==> config.mk <==
export PLATFORM = asap7
export DESIGN_NAME = matrix_writeback
export DESIGN_NICKNAME = d
export VERILOG_FILES = /design/src/rtl/matrix_writeback.sv
export SDC_FILE = /design/constraint.sdc
export NUM_CORES = 1
export LEC_CHECK = 0
export ABC_AREA = 1
export BUFFER_PORTS_ARGS = -buffer_cell BUFx2_ASAP7_75t_R
export CAP_MARGIN = 30
export CORE_ASPECT_RATIO = 1.2
export CORE_UTILIZATION = 35
export CORNER = BC
export DETAILED_ROUTE_END_ITERATION = 10
export PLACE_DENSITY = 0.6
export SLEW_MARGIN = 30
export SYNTH_ARGS = -nofsm -noshare
export SYNTH_HDL_FRONTEND = slang
export SYNTH_SLANG_ARGS = --single-unit
export TNS_END_PERCENT = 5
==> constraint.sdc <==
# times in ps, capacitances in fF
create_clock -name Clock -period 490 [get_ports Clock]
set_input_delay 49 -clock Clock [delete_from_list [all_inputs] [get_ports Clock]]
set_output_delay 49 -clock Clock [all_outputs]
set_load 2 [all_outputs]
==> src/rtl/matrix_writeback.sv <==
// matrix_writeback: gathers four transposed rows into a 4x4 buffer and writes them row-major to memory
//   Clock       rising-edge clock
//   ClearAll    asynchronous active-high reset
//   Done        row strobe, NewRow1..4 carry elements 0..3 of one row
//   Error       upstream error strobe, aborts collection
//   BaseAddress address of element [0][0], sampled with row 0
//   MemReady    memory accepts the presented word
//   Ready       high while rows can be captured
//   MemWrite    write request with MemAddress/MemData
//   WriteDone   one-cycle pulse after the 16th word
//   WriteError  one-cycle pulse after an abort
//   Overrun     sticky, a row arrived while not Ready
module matrix_writeback #(
  parameter int ADDR_WIDTH = 8,
  parameter int DATA_WIDTH = 32
) (
  input  logic                  Clock,
  input  logic                  ClearAll,
  input  logic                  Done,
  input  logic                  Error,
  input  logic [DATA_WIDTH-1:0] NewRow1,
  input  logic [DATA_WIDTH-1:0] NewRow2,
  input  logic [DATA_WIDTH-1:0] NewRow3,
  input  logic [DATA_WIDTH-1:0] NewRow4,
  input  logic [ADDR_WIDTH-1:0] BaseAddress,
  input  logic                  MemReady,
  output logic                  Ready,
  output logic                  MemWrite,
  output logic [ADDR_WIDTH-1:0] MemAddress,
  output logic [DATA_WIDTH-1:0] MemData,
  output logic                  WriteDone,
  output logic                  WriteError,
  output logic                  Overrun
);
  typedef enum logic [1:0] {COLLECT, WRITE, FINISH, ABORT} state_t;
  state_t state, next_state;
  logic [1:0] row_count;
  logic [3:0] word_count;
  logic [ADDR_WIDTH-1:0] base;
  logic [DATA_WIDTH-1:0] buffer [16];
  logic capture, last_row, xfer;
  logic [3:0] next_word;
  assign capture   = state == COLLECT && Done && !Error;
  assign last_row  = capture && row_count == 2'd3;
  assign xfer      = MemWrite && MemReady;
  assign next_word = word_count + 4'd1;
  always_ff @(posedge Clock or posedge ClearAll)
    if (ClearAll) state <= COLLECT;
    else state <= next_state;
  always_comb
    next_state = state == COLLECT ? (Error ? ABORT : last_row ? WRITE : COLLECT)
               : state == WRITE   ? (xfer && word_count == 4'd15 ? FINISH : WRITE)
               : COLLECT;
  always_comb Ready = state == COLLECT;
  always_ff @(posedge Clock)
    if (capture) begin
      buffer[{row_count, 2'd0}] <= NewRow1;
      buffer[{row_count, 2'd1}] <= NewRow2;
      buffer[{row_count, 2'd2}] <= NewRow3;
      buffer[{row_count, 2'd3}] <= NewRow4;
    end
  // Bus registers are loaded one edge ahead so the word in flight stays put until MemReady.
  always_ff @(posedge Clock or posedge ClearAll)
    if (ClearAll) begin
      row_count  <= '0;
      word_count <= '0;
      base       <= '0;
      MemWrite   <= 1'b0;
      MemAddress <= '0;
      MemData    <= '0;
      WriteDone  <= 1'b0;
      WriteError <= 1'b0;
      Overrun    <= 1'b0;
    end else begin
      WriteDone  <= next_state == FINISH;
      WriteError <= next_state == ABORT;
      if (Done && state != COLLECT) Overrun <= 1'b1;
      if (capture) row_count <= row_count + 2'd1;
      if (capture && row_count == 2'd0) base <= BaseAddress;
      if ((state == COLLECT && Error) || state == FINISH) row_count <= '0;
      if (last_row) begin
        MemWrite   <= 1'b1;
        word_count <= '0;
        MemAddress <= base;
        MemData    <= buffer[0];
      end else if (xfer) begin
        word_count <= next_word;
        MemAddress <= base + ADDR_WIDTH'(next_word);
        MemData    <= buffer[next_word];
        if (word_count == 4'd15) MemWrite <= 1'b0;
      end
    end
endmodule

==> impl_metrics.py, run 1 <==
metrics = {
    "clock_tree": {
        "post_cts_hold_buffer_count": 288,
        "cts_tree": "done",
        "post_cts_resized": 0,
        "cts.htree.levels": 1,
        "clock-sinks": 572,
        "worst_skew_pair.late_latency_ps": 81,
        "clkSlewWorstSetupHoldPaths_ps": 15,
        "numCtsBuffers": 29,
        "cts_setup_buffers": 0,
        "ctsRootBufferMaster": "BUFx8_ASAP7_75t_R",
        "cts-root-to-sink-buffers": 3,
    },
    "routing": {
        "vias": 27300,
        "avgRoutedWirePerCell_um": 2.43,
        "route.antenna.remaining_nets": 0,
        "count_of_unresolved_drc_violations_after_routing": 0,
        "drt_first_iter_violations": 557,
        "firstDrtPassIters": 4,
        "drt-vias-per-instance": 6.98,
        "drt-total-wl_mm": 9.51,
    },
    "timing": {
        "min_period_ps": 381,
        "timing.clock.skew_ps": 10.2,
        "final-setup-viol-count": 0,
        "slew_headroom": 0.350,
        "clock.fmax_ghz": 2.63,
        "rsz_0062_raised_after_global_routing": "false",
        "finalCritPeriodShare": 0.777,
        "tightest_slew_ps": 208,
        "hold_viol": 0,
        "max_slew_vio_count": 0,
        "timing.hold.ws_ps": 4.25,
        "fin_tns_setup_ps": 0,
    },
    "global_route": {
        "grt.total_usage": 0.0883,
        "grt_pass1_vias": 23700,
        "globalRoute.totalOverflow": 0,
        "grt_start_max_net_pins": 99,
        "first_pass_grt_wire_length_mm": 14.0,
    },
    "place": {
        "placed_area_um2": 409,
        "port_buffers": 185,
        "detailed_place_hpwl_mm": 6.23,
        "routabilityCongestion": 0.553,
    },
    "setup_path": {
        "worstSetupStartpointType": "flip-flop",
        "maximum_fanout_count_along_the_critical_path": 83,
        "cpMaxStageDelayCell": "INVx2_ASAP7_75t_R",
        "critical_path.endpoint_type": "flip-flop",
        "cp.required_ps": 548,
        "cp.arrival_ps": 439,
        "r2r.worst_path.cells": 10,
        "path_cells": "INVx3 -> NOR2x2 -> BUFx6f -> INVx2 -> BUFx16f -> OA22x2 -> AO21x1 -> AOI21x1 -> OAI21x1 -> NAND2x1",
        "critical_path_depth": 10,
        "max_stage_delay_ps": 55,
        "timing.critical_path.buf_inv": 4,
        "setup.worst_path.class": "flip-flop to flip-flop",
        "timing.critical_path.max_delay_family": "buffers and inverters",
    },
    "pwr": {
        "clockPowerShare": 0.148,
        "power-per-cell-area_mw_per_mm2": 21000,
        "total_switching_power_w": 0.00341,
        "p_seq_frac": 0.393,
        "worst_ir_drop_vdd_mv": 12.2,
        "switching_share": 0.366,
        "cellInternalPower_w": 0.00590,
        "combinationalPowerShare": 0.459,
        "leakage_nw": 250,
    },
    "hold_path": {
        "hp-class": "input pin to flip-flop",
        "min_path_cells": 3,
    },
    "synthesis": {
        "ys_warn_count": 1,
        "synth_area_per_cell_um2": 0.125,
        "synth.ff_latch_count": 572,
        "syn_area_um2": 394,
        "synth-seq-area-share": 0.437,
        "synth_cells": 3157,
        "synth_cell_types": 34,
    },
    "final_layout": {
        "area_growth_syn_to_layout_pct": 12.9,
        "final_area_um2": 445,
        "final_nets": 3697,
        "layout.cells.most_common_list": "NOR2x1_ASAP7_75t_R, AO21x1_ASAP7_75t_R, DFFHQNx1_ASAP7_75t_R",
        "post_route_cells_drive_above_1_share": 0.215,
        "layout.core_utilization": 0.399,
        "mostFrequentLayoutCell": "NOR2x1_ASAP7_75t_R",
        "n_diodes": 0,
    },
    "floorplan": {
        "placement_rows": 135,
        "core_region_area_mm2": 0.00111,
        "die_w_um": 32.6,
        "num_io_pins": 186,
        "floorplan.initialDensity": 0.353,
        "die_height_um": 38.7,
        "die-area_mm2": 0.00126,
    },
    "run": {
        "timing.max_cap.violations": 0,
    },
    "run_status": {
        "run_status": "complete, no violations",
    },
}
area by class of cell:
| type | count | area [um2] |
|---|---|---|
| clock buffers | 44 | 12.3 |
| multi-input cells | 1904 | 185 |
| flip-flops and latches | 572 | 172 |
| repair buffers | 524 | 41.0 |
| clock inverters | 10 | 1.14 |
| tie cells | 60 | 2.62 |
| inverters | 463 | 20.4 |
| well taps | 338 | 9.86 |
| fillers | 5623 | 670 |
path summary, 6_finish.rpt:
| path | from | endpoint | slack (ps) |
|---|---|---|---|
| max in group asynchronous | ClearAll | MemData[2] | 386 |
| worst max register to register | word_count[0] | MemData[0] | 109 |
| min in group asynchronous | ClearAll | MemData[21] | 6 |
| worst min-delay path | NewRow4[21] | buffer[11][21] | 4 |
| worst max-delay path | word_count[0] | MemData[0] | 109 |
| worst min register to register | buffer[11][18] | buffer[11][18] | 44 |
power by group through the flow:
| stage | clock network [W] | registers (W) | logic [W] |
|---|---|---|---|
| 2_1_floorplan | 0 | 0.00367 | 0.00368 |
| 3_3_place_gp | 0 | 0.00374 | 0.00415 |
| 3_5_place_dp | 0 | 0.00373 | 0.00417 |
| 4_1_cts | 0.00139 | 0.00367 | 0.00425 |
| 5_1_grt | 0.00144 | 0.00370 | 0.00448 |
| 6_report | 0.00137 | 0.00366 | 0.00428 |
kinds of logic (layout without fill, tap and decap cells):
family                     Yosys count  after routing  synth area share
and+or+nand+nor                    831            831             0.186
buffers and inverters              680           1041            0.0933
AOI/OAI and AO/OA                 1067           1067             0.281
xor gates and xnor gates             4              4           0.00163
other                                1             60          0.000111
DFF                                572            572             0.437
adders and majority gates            2              2           0.00104
flip-flops by register name, indices dropped and copies added, names as in the netlist:
signal,flops
buffer,512
row_count,2
WriteError,1
word_count,4
base,8
MemWrite,1
WriteDone,1
state,2
MemData,32
MemAddress,8
Overrun,1
through the flow:
step | power, W | cells | setup slack (ps)
2_1_floorplan | 0.00734 | 3216 | 202
3_3_place_gp | 0.00789 | 3566 | 89.5
3_5_place_dp | 0.00790 | 3566 | 87.7
4_1_cts | 0.00931 | 3908 | 75.8
5_1_grt | 0.00962 | 3915 | 104
6_report | 0.00931 | 3915 | 109
cells in the mapped netlist:
| cell | n | area (um2) |
|---|---|---|
| NOR2x1_ASAP7_75t_R | 578 | 50.6 |
| AO21x1_ASAP7_75t_R | 573 | 50.1 |
| DFFHQNx1_ASAP7_75t_R | 512 | 149 |
| INVx1_ASAP7_75t_R | 457 | 20.0 |
| NAND2x1_ASAP7_75t_R | 227 | 19.9 |
| BUFx2_ASAP7_75t_R | 186 | 13.6 |
| OA21x2_ASAP7_75t_R | 138 | 14.1 |
| OAI21x1_ASAP7_75t_R | 95 | 11.1 |
| AOI21x1_ASAP7_75t_R | 87 | 10.1 |
| AOI22x1_ASAP7_75t_R | 78 | 11.4 |
| DFFASRHQNx1_ASAP7_75t_R | 60 | 22.7 |
| OAI22x1_ASAP7_75t_R | 32 | 4.67 |
| AO22x1_ASAP7_75t_R | 29 | 3.81 |
| BUFx3_ASAP7_75t_R | 27 | 2.36 |
| OA22x2_ASAP7_75t_R | 25 | 3.65 |
| AND2x2_ASAP7_75t_R | 7 | 0.612 |
| AND3x1_ASAP7_75t_R | 7 | 0.612 |
| AOI211x1_ASAP7_75t_R | 6 | 1.05 |
| INVx2_ASAP7_75t_R | 5 | 0.292 |
| NOR2x2_ASAP7_75t_R | 4 | 0.583 |
| XOR2x2_ASAP7_75t_R | 4 | 0.642 |
| BUFx4f_ASAP7_75t_R | 3 | 0.350 |
| NAND3x1_ASAP7_75t_R | 3 | 0.481 |
| AO221x1_ASAP7_75t_R | 2 | 0.292 |
| FAx1_ASAP7_75t_R | 2 | 0.408 |
| OR3x1_ASAP7_75t_R | 2 | 0.175 |
| AO32x1_ASAP7_75t_R | 1 | 0.117 |
| BUFx4_ASAP7_75t_R | 1 | 0.102 |
| INVx3_ASAP7_75t_R | 1 | 0.0729 |
| NAND2x2_ASAP7_75t_R | 1 | 0.146 |
| NAND3x2_ASAP7_75t_R | 1 | 0.292 |
| OA211x2_ASAP7_75t_R | 1 | 0.117 |
| OR2x2_ASAP7_75t_R | 1 | 0.0875 |
| TIEHIx1_ASAP7_75t_R | 1 | 0.0437 |
worst reg2reg max path: stages, from the launching register on:
cell and delay (ps):
DFFASRHQNx1_ASAP7_75t_R 51, INVx3_ASAP7_75t_R 46, NOR2x2_ASAP7_75t_R 27, BUFx6f_ASAP7_75t_R 41, INVx2_ASAP7_75t_R 66, BUFx16f_ASAP7_75t_R 34, OA22x2_ASAP7_75t_R 49, AO21x1_ASAP7_75t_R 17
AOI21x1_ASAP7_75t_R 10, OAI21x1_ASAP7_75t_R 11, NAND2x1_ASAP7_75t_R 10
routing by layer:
metal	GRT usage	vias to the layer above	wire length (um)
M7	0	-	0
M6	0	0	0
M5	0.0124	0	168
M4	0.0197	147	827
M3	0.163	1219	4160
M2	0.238	15200	4360
M1	-	10800	-
Power figures use the tool's default switching activity.
==> run 2: changes to the inputs <==
Settings changed: ABC_AREA 1 to 0.
Clock period 490 ps to 395 ps, I/O delays scaled along.
==> impl_metrics.py, run 2 <==
metrics = {
    "global_route": {
        "first_pass_grt_wire_length_mm": 13.7,
        "grt_start_max_net_pins": 109,
        "globalRoute.totalOverflow": 0,
        "grt_pass1_vias": 25400,
        "grt-busiest-layer": "M2",
        "global_route.usage.m3": 0.180,
        "m4_usage": 0.0119,
        "grt.total_usage": 0.0858,
        "grt.m2_usage": 0.208,
    },
    "place": {
        "detailed_place_hpwl_mm": 5.56,
        "routabilityCongestion": 0.537,
        "placement.setup.worst_slack_ps": 64.5,
        "port_buffers": 185,
    },
    "pwr": {
        "power-per-cell-area_mw_per_mm2": 27400,
        "switching_share": 0.327,
        "p_seq_frac": 0.393,
        "worst_ir_drop_vdd_mv": 9.43,
        "total_switching_power_w": 0.00406,
        "combinationalPowerShare": 0.467,
        "cellInternalPower_w": 0.00835,
        "leakage_nw": 277,
        "clockPowerShare": 0.141,
    },
    "synthesis": {
        "synth-seq-area-share": 0.450,
        "netlist_top_cells_area": "DFFHQNx1_ASAP7_75t_R, AO21x1_ASAP7_75t_R, NOR2x1_ASAP7_75t_R",
        "synth_simple_gate_area_share": 0.236,
        "synth-compound-area-share": 0.227,
        "synth-xor-area-share": 0.00210,
        "yosys_most_used_dff": "DFFHQNx1_ASAP7_75t_R",
        "synth_fa_ha_area_frac": 0.00175,
        "post-synth-top-area-cell": "DFFHQNx1_ASAP7_75t_R",
        "synth_cells": 3050,
        "largest_family_of_logic_cells_by_synthesized_area": "simple AND/OR/NAND/NOR gates",
        "syn_area_um2": 383,
        "synth_cell_types": 35,
        "synth_area_per_cell_um2": 0.125,
        "yosys.area.top_type_share": 0.390,
        "synth.ff_latch_count": 572,
        "ys_warn_count": 1,
        "synth_common_cells": "AO21x1_ASAP7_75t_R, DFFHQNx1_ASAP7_75t_R, NOR2x1_ASAP7_75t_R",
        "async_reset_ff_frac": 0.105,
        "post-synth-top-count-cell": "AO21x1_ASAP7_75t_R",
    },
    "floorplan": {
        "die_w_um": 32.2,
        "core_region_area_mm2": 0.00108,
        "num_io_pins": 186,
        "placement_rows": 133,
        "floorplan.initialDensity": 0.354,
        "die_height_um": 38.2,
        "die-area_mm2": 0.00123,
    },
    "setup_path": {
        "path_cells": "BUFx6f -> BUFx6f -> OA211x2 -> OR3x1 -> OA211x2 -> OR3x1 -> OA211x2",
        "maximum_fanout_count_along_the_critical_path": 83,
        "timing.critical_path.buf_inv": 2,
        "cp.arrival_ps": 427,
        "cpMostUsedCell": "OA211x2_ASAP7_75t_R",
        "critical_path.endpoint_type": "flip-flop",
        "max_stage_delay_ps": 53,
        "cp.required_ps": 464,
        "cpMaxStageDelayCell": "DFFASRHQNx1_ASAP7_75t_R",
        "setup.worst_path.class": "flip-flop to flip-flop",
        "worstSetupStartpointType": "flip-flop",
        "timing.critical_path.max_delay_family": "compound AO/OA/AOI/OAI gates",
    },
    "clock_tree": {
        "ctsRootBufferMaster": "BUFx8_ASAP7_75t_R",
        "clock-sinks": 572,
        "post_cts_resized": 0,
        "cts.htree.levels": 1,
        "worst_skew_pair.late_latency_ps": 82,
        "cts_tree": "done",
        "clkSlewWorstSetupHoldPaths_ps": 15,
        "numCtsBuffers": 31,
        "cts-root-to-sink-buffers": 3,
        "cts_setup_buffers": 0,
    },
    "final_layout": {
        "registers.top_by_ff_count": "buffer",
        "layout.cells.most_common_list": "BUFx2_ASAP7_75t_R, AO21x1_ASAP7_75t_R, DFFHQNx1_ASAP7_75t_R",
        "largest_registers": "buffer (512), MemData (32)",
        "post_route_cells_drive_above_1_share": 0.356,
        "n_diodes": 0,
        "mostFrequentLayoutCell": "BUFx2_ASAP7_75t_R",
        "area_growth_syn_to_layout_pct": 18.4,
        "layout.filler_cells": 5501,
        "final_nets": 3855,
        "largest_register_ff_count": 512,
    },
    "routing": {
        "drt_first_iter_violations": 683,
        "route.antenna.remaining_nets": 0,
        "drt-vias-per-instance": 6.90,
        "vias": 28100,
        "avgRoutedWirePerCell_um": 2.23,
        "firstDrtPassIters": 4,
        "count_of_unresolved_drc_violations_after_routing": 0,
        "drt-total-wl_mm": 9.10,
    },
    "timing": {
        "max_slew_vio_count": 0,
        "finalCritPeriodShare": 0.905,
        "final-setup-viol-count": 0,
        "tightest_slew_ps": 236,
        "min_period_ps": 358,
        "clock.fmax_ghz": 2.80,
        "hold_viol": 0,
        "rsz_0062_raised_after_global_routing": "false",
        "fin_tns_setup_ps": 0,
        "post-route-worst-setup-slack_ps": 37.3,
        "slew_headroom": 0.263,
        "timing.clock.skew_ps": 10.3,
    },
    "run_status": {
        "run_status": "complete, no violations",
    },
    "hold_path": {
        "hp-class": "input pin to flip-flop",
    },
    "run": {
        "timing.max_cap.violations": 0,
    },
}
==> run 2: per-stage QoR <==
step           std cells  total power [W]  cell area, um2  hold slack, ps  utilization
2_1_floorplan       3109          0.00977             385            40.8            -
3_3_place_gp        3463           0.0103             399            44.2        0.369
3_5_place_dp        3463           0.0104             399            44.2        0.369
4_1_cts             4069           0.0124             453         0.00941        0.419
5_1_grt             4070           0.0128             453           0.232        0.419
6_report            4070           0.0124             453            5.56        0.419
==> run 2: power by group through the flow <==
stage / combinational (W) / sequential, W / clock (W)
after floorplan: 0.00488 / 0.00488 / 0
after global placement: 0.00538 / 0.00495 / 0
after detailed placement: 0.00540 / 0.00495 / 0
after CTS: 0.00577 / 0.00488 / 0.00177
after global routing: 0.00605 / 0.00492 / 0.00183
final: 0.00579 / 0.00487 / 0.00175
==> run 2: worst register-to-register path: cells and delay by family, from the launching register on <==
family,cells,stage delay (ps)
simple gates,2,40
flops,1,53
buf+inv,2,86
compound gates,3,169
==> run 2: cell type report <==
| type | count | area, um2 | share of cell area |
|---|---|---|---|
| sequential | 572 | 172 | 0.380 |
| multi-input combinational | 1926 | 179 | 0.396 |
| tie | 60 | 2.62 | 0.00579 |
| clock inverter | 12 | 1.36 | 0.00299 |
| clock buffer | 46 | 12.5 | 0.0276 |
| inverter | 312 | 13.7 | 0.0302 |
| tap | 333 | 9.71 | 0.0214 |
| timing repair buffer | 809 | 61.8 | 0.136 |
==> run 2: what timing repair did <==
action,in CTS,in global routing
hold endpoints to repair,554,1
setup endpoints to repair,0,0
hold buffers,548,1
==> run 2: final timing paths <==
check                                end  slack (ps)          start  depth (start not counted)
max                          MemData[19]          37  word_count[1]                          7
min                        buffer[9][24]           6    NewRow2[24]                          4
max reg2reg                  MemData[19]          37  word_count[1]                          7
min reg2reg                buffer[3][15]          45  buffer[3][15]                          2
max in group asynchronous  word_count[2]         302       ClearAll                          5
min in group asynchronous    MemData[25]           6       ClearAll                          4
==> run 2: cells by family (layout without fill, tap and decap cells) <==
group           count (synthesis)  count (layout)
other cells                     1              60
compound gates                889             889
simple gates                 1028            1028
xor+xnor                        5               5
flops                         572             572
buf+inv                       551            1179
fa+ha+maj                       4               4
==> run 2: metal layers <==
layer | vias to the layer above | wire (um)
M6 | 0 | 0
M2 | 15400 | 3790
M4 | 153 | 638
M1 | 11300 | -
M3 | 1229 | 4460
M7 | - | 0
M5 | 0 | 207
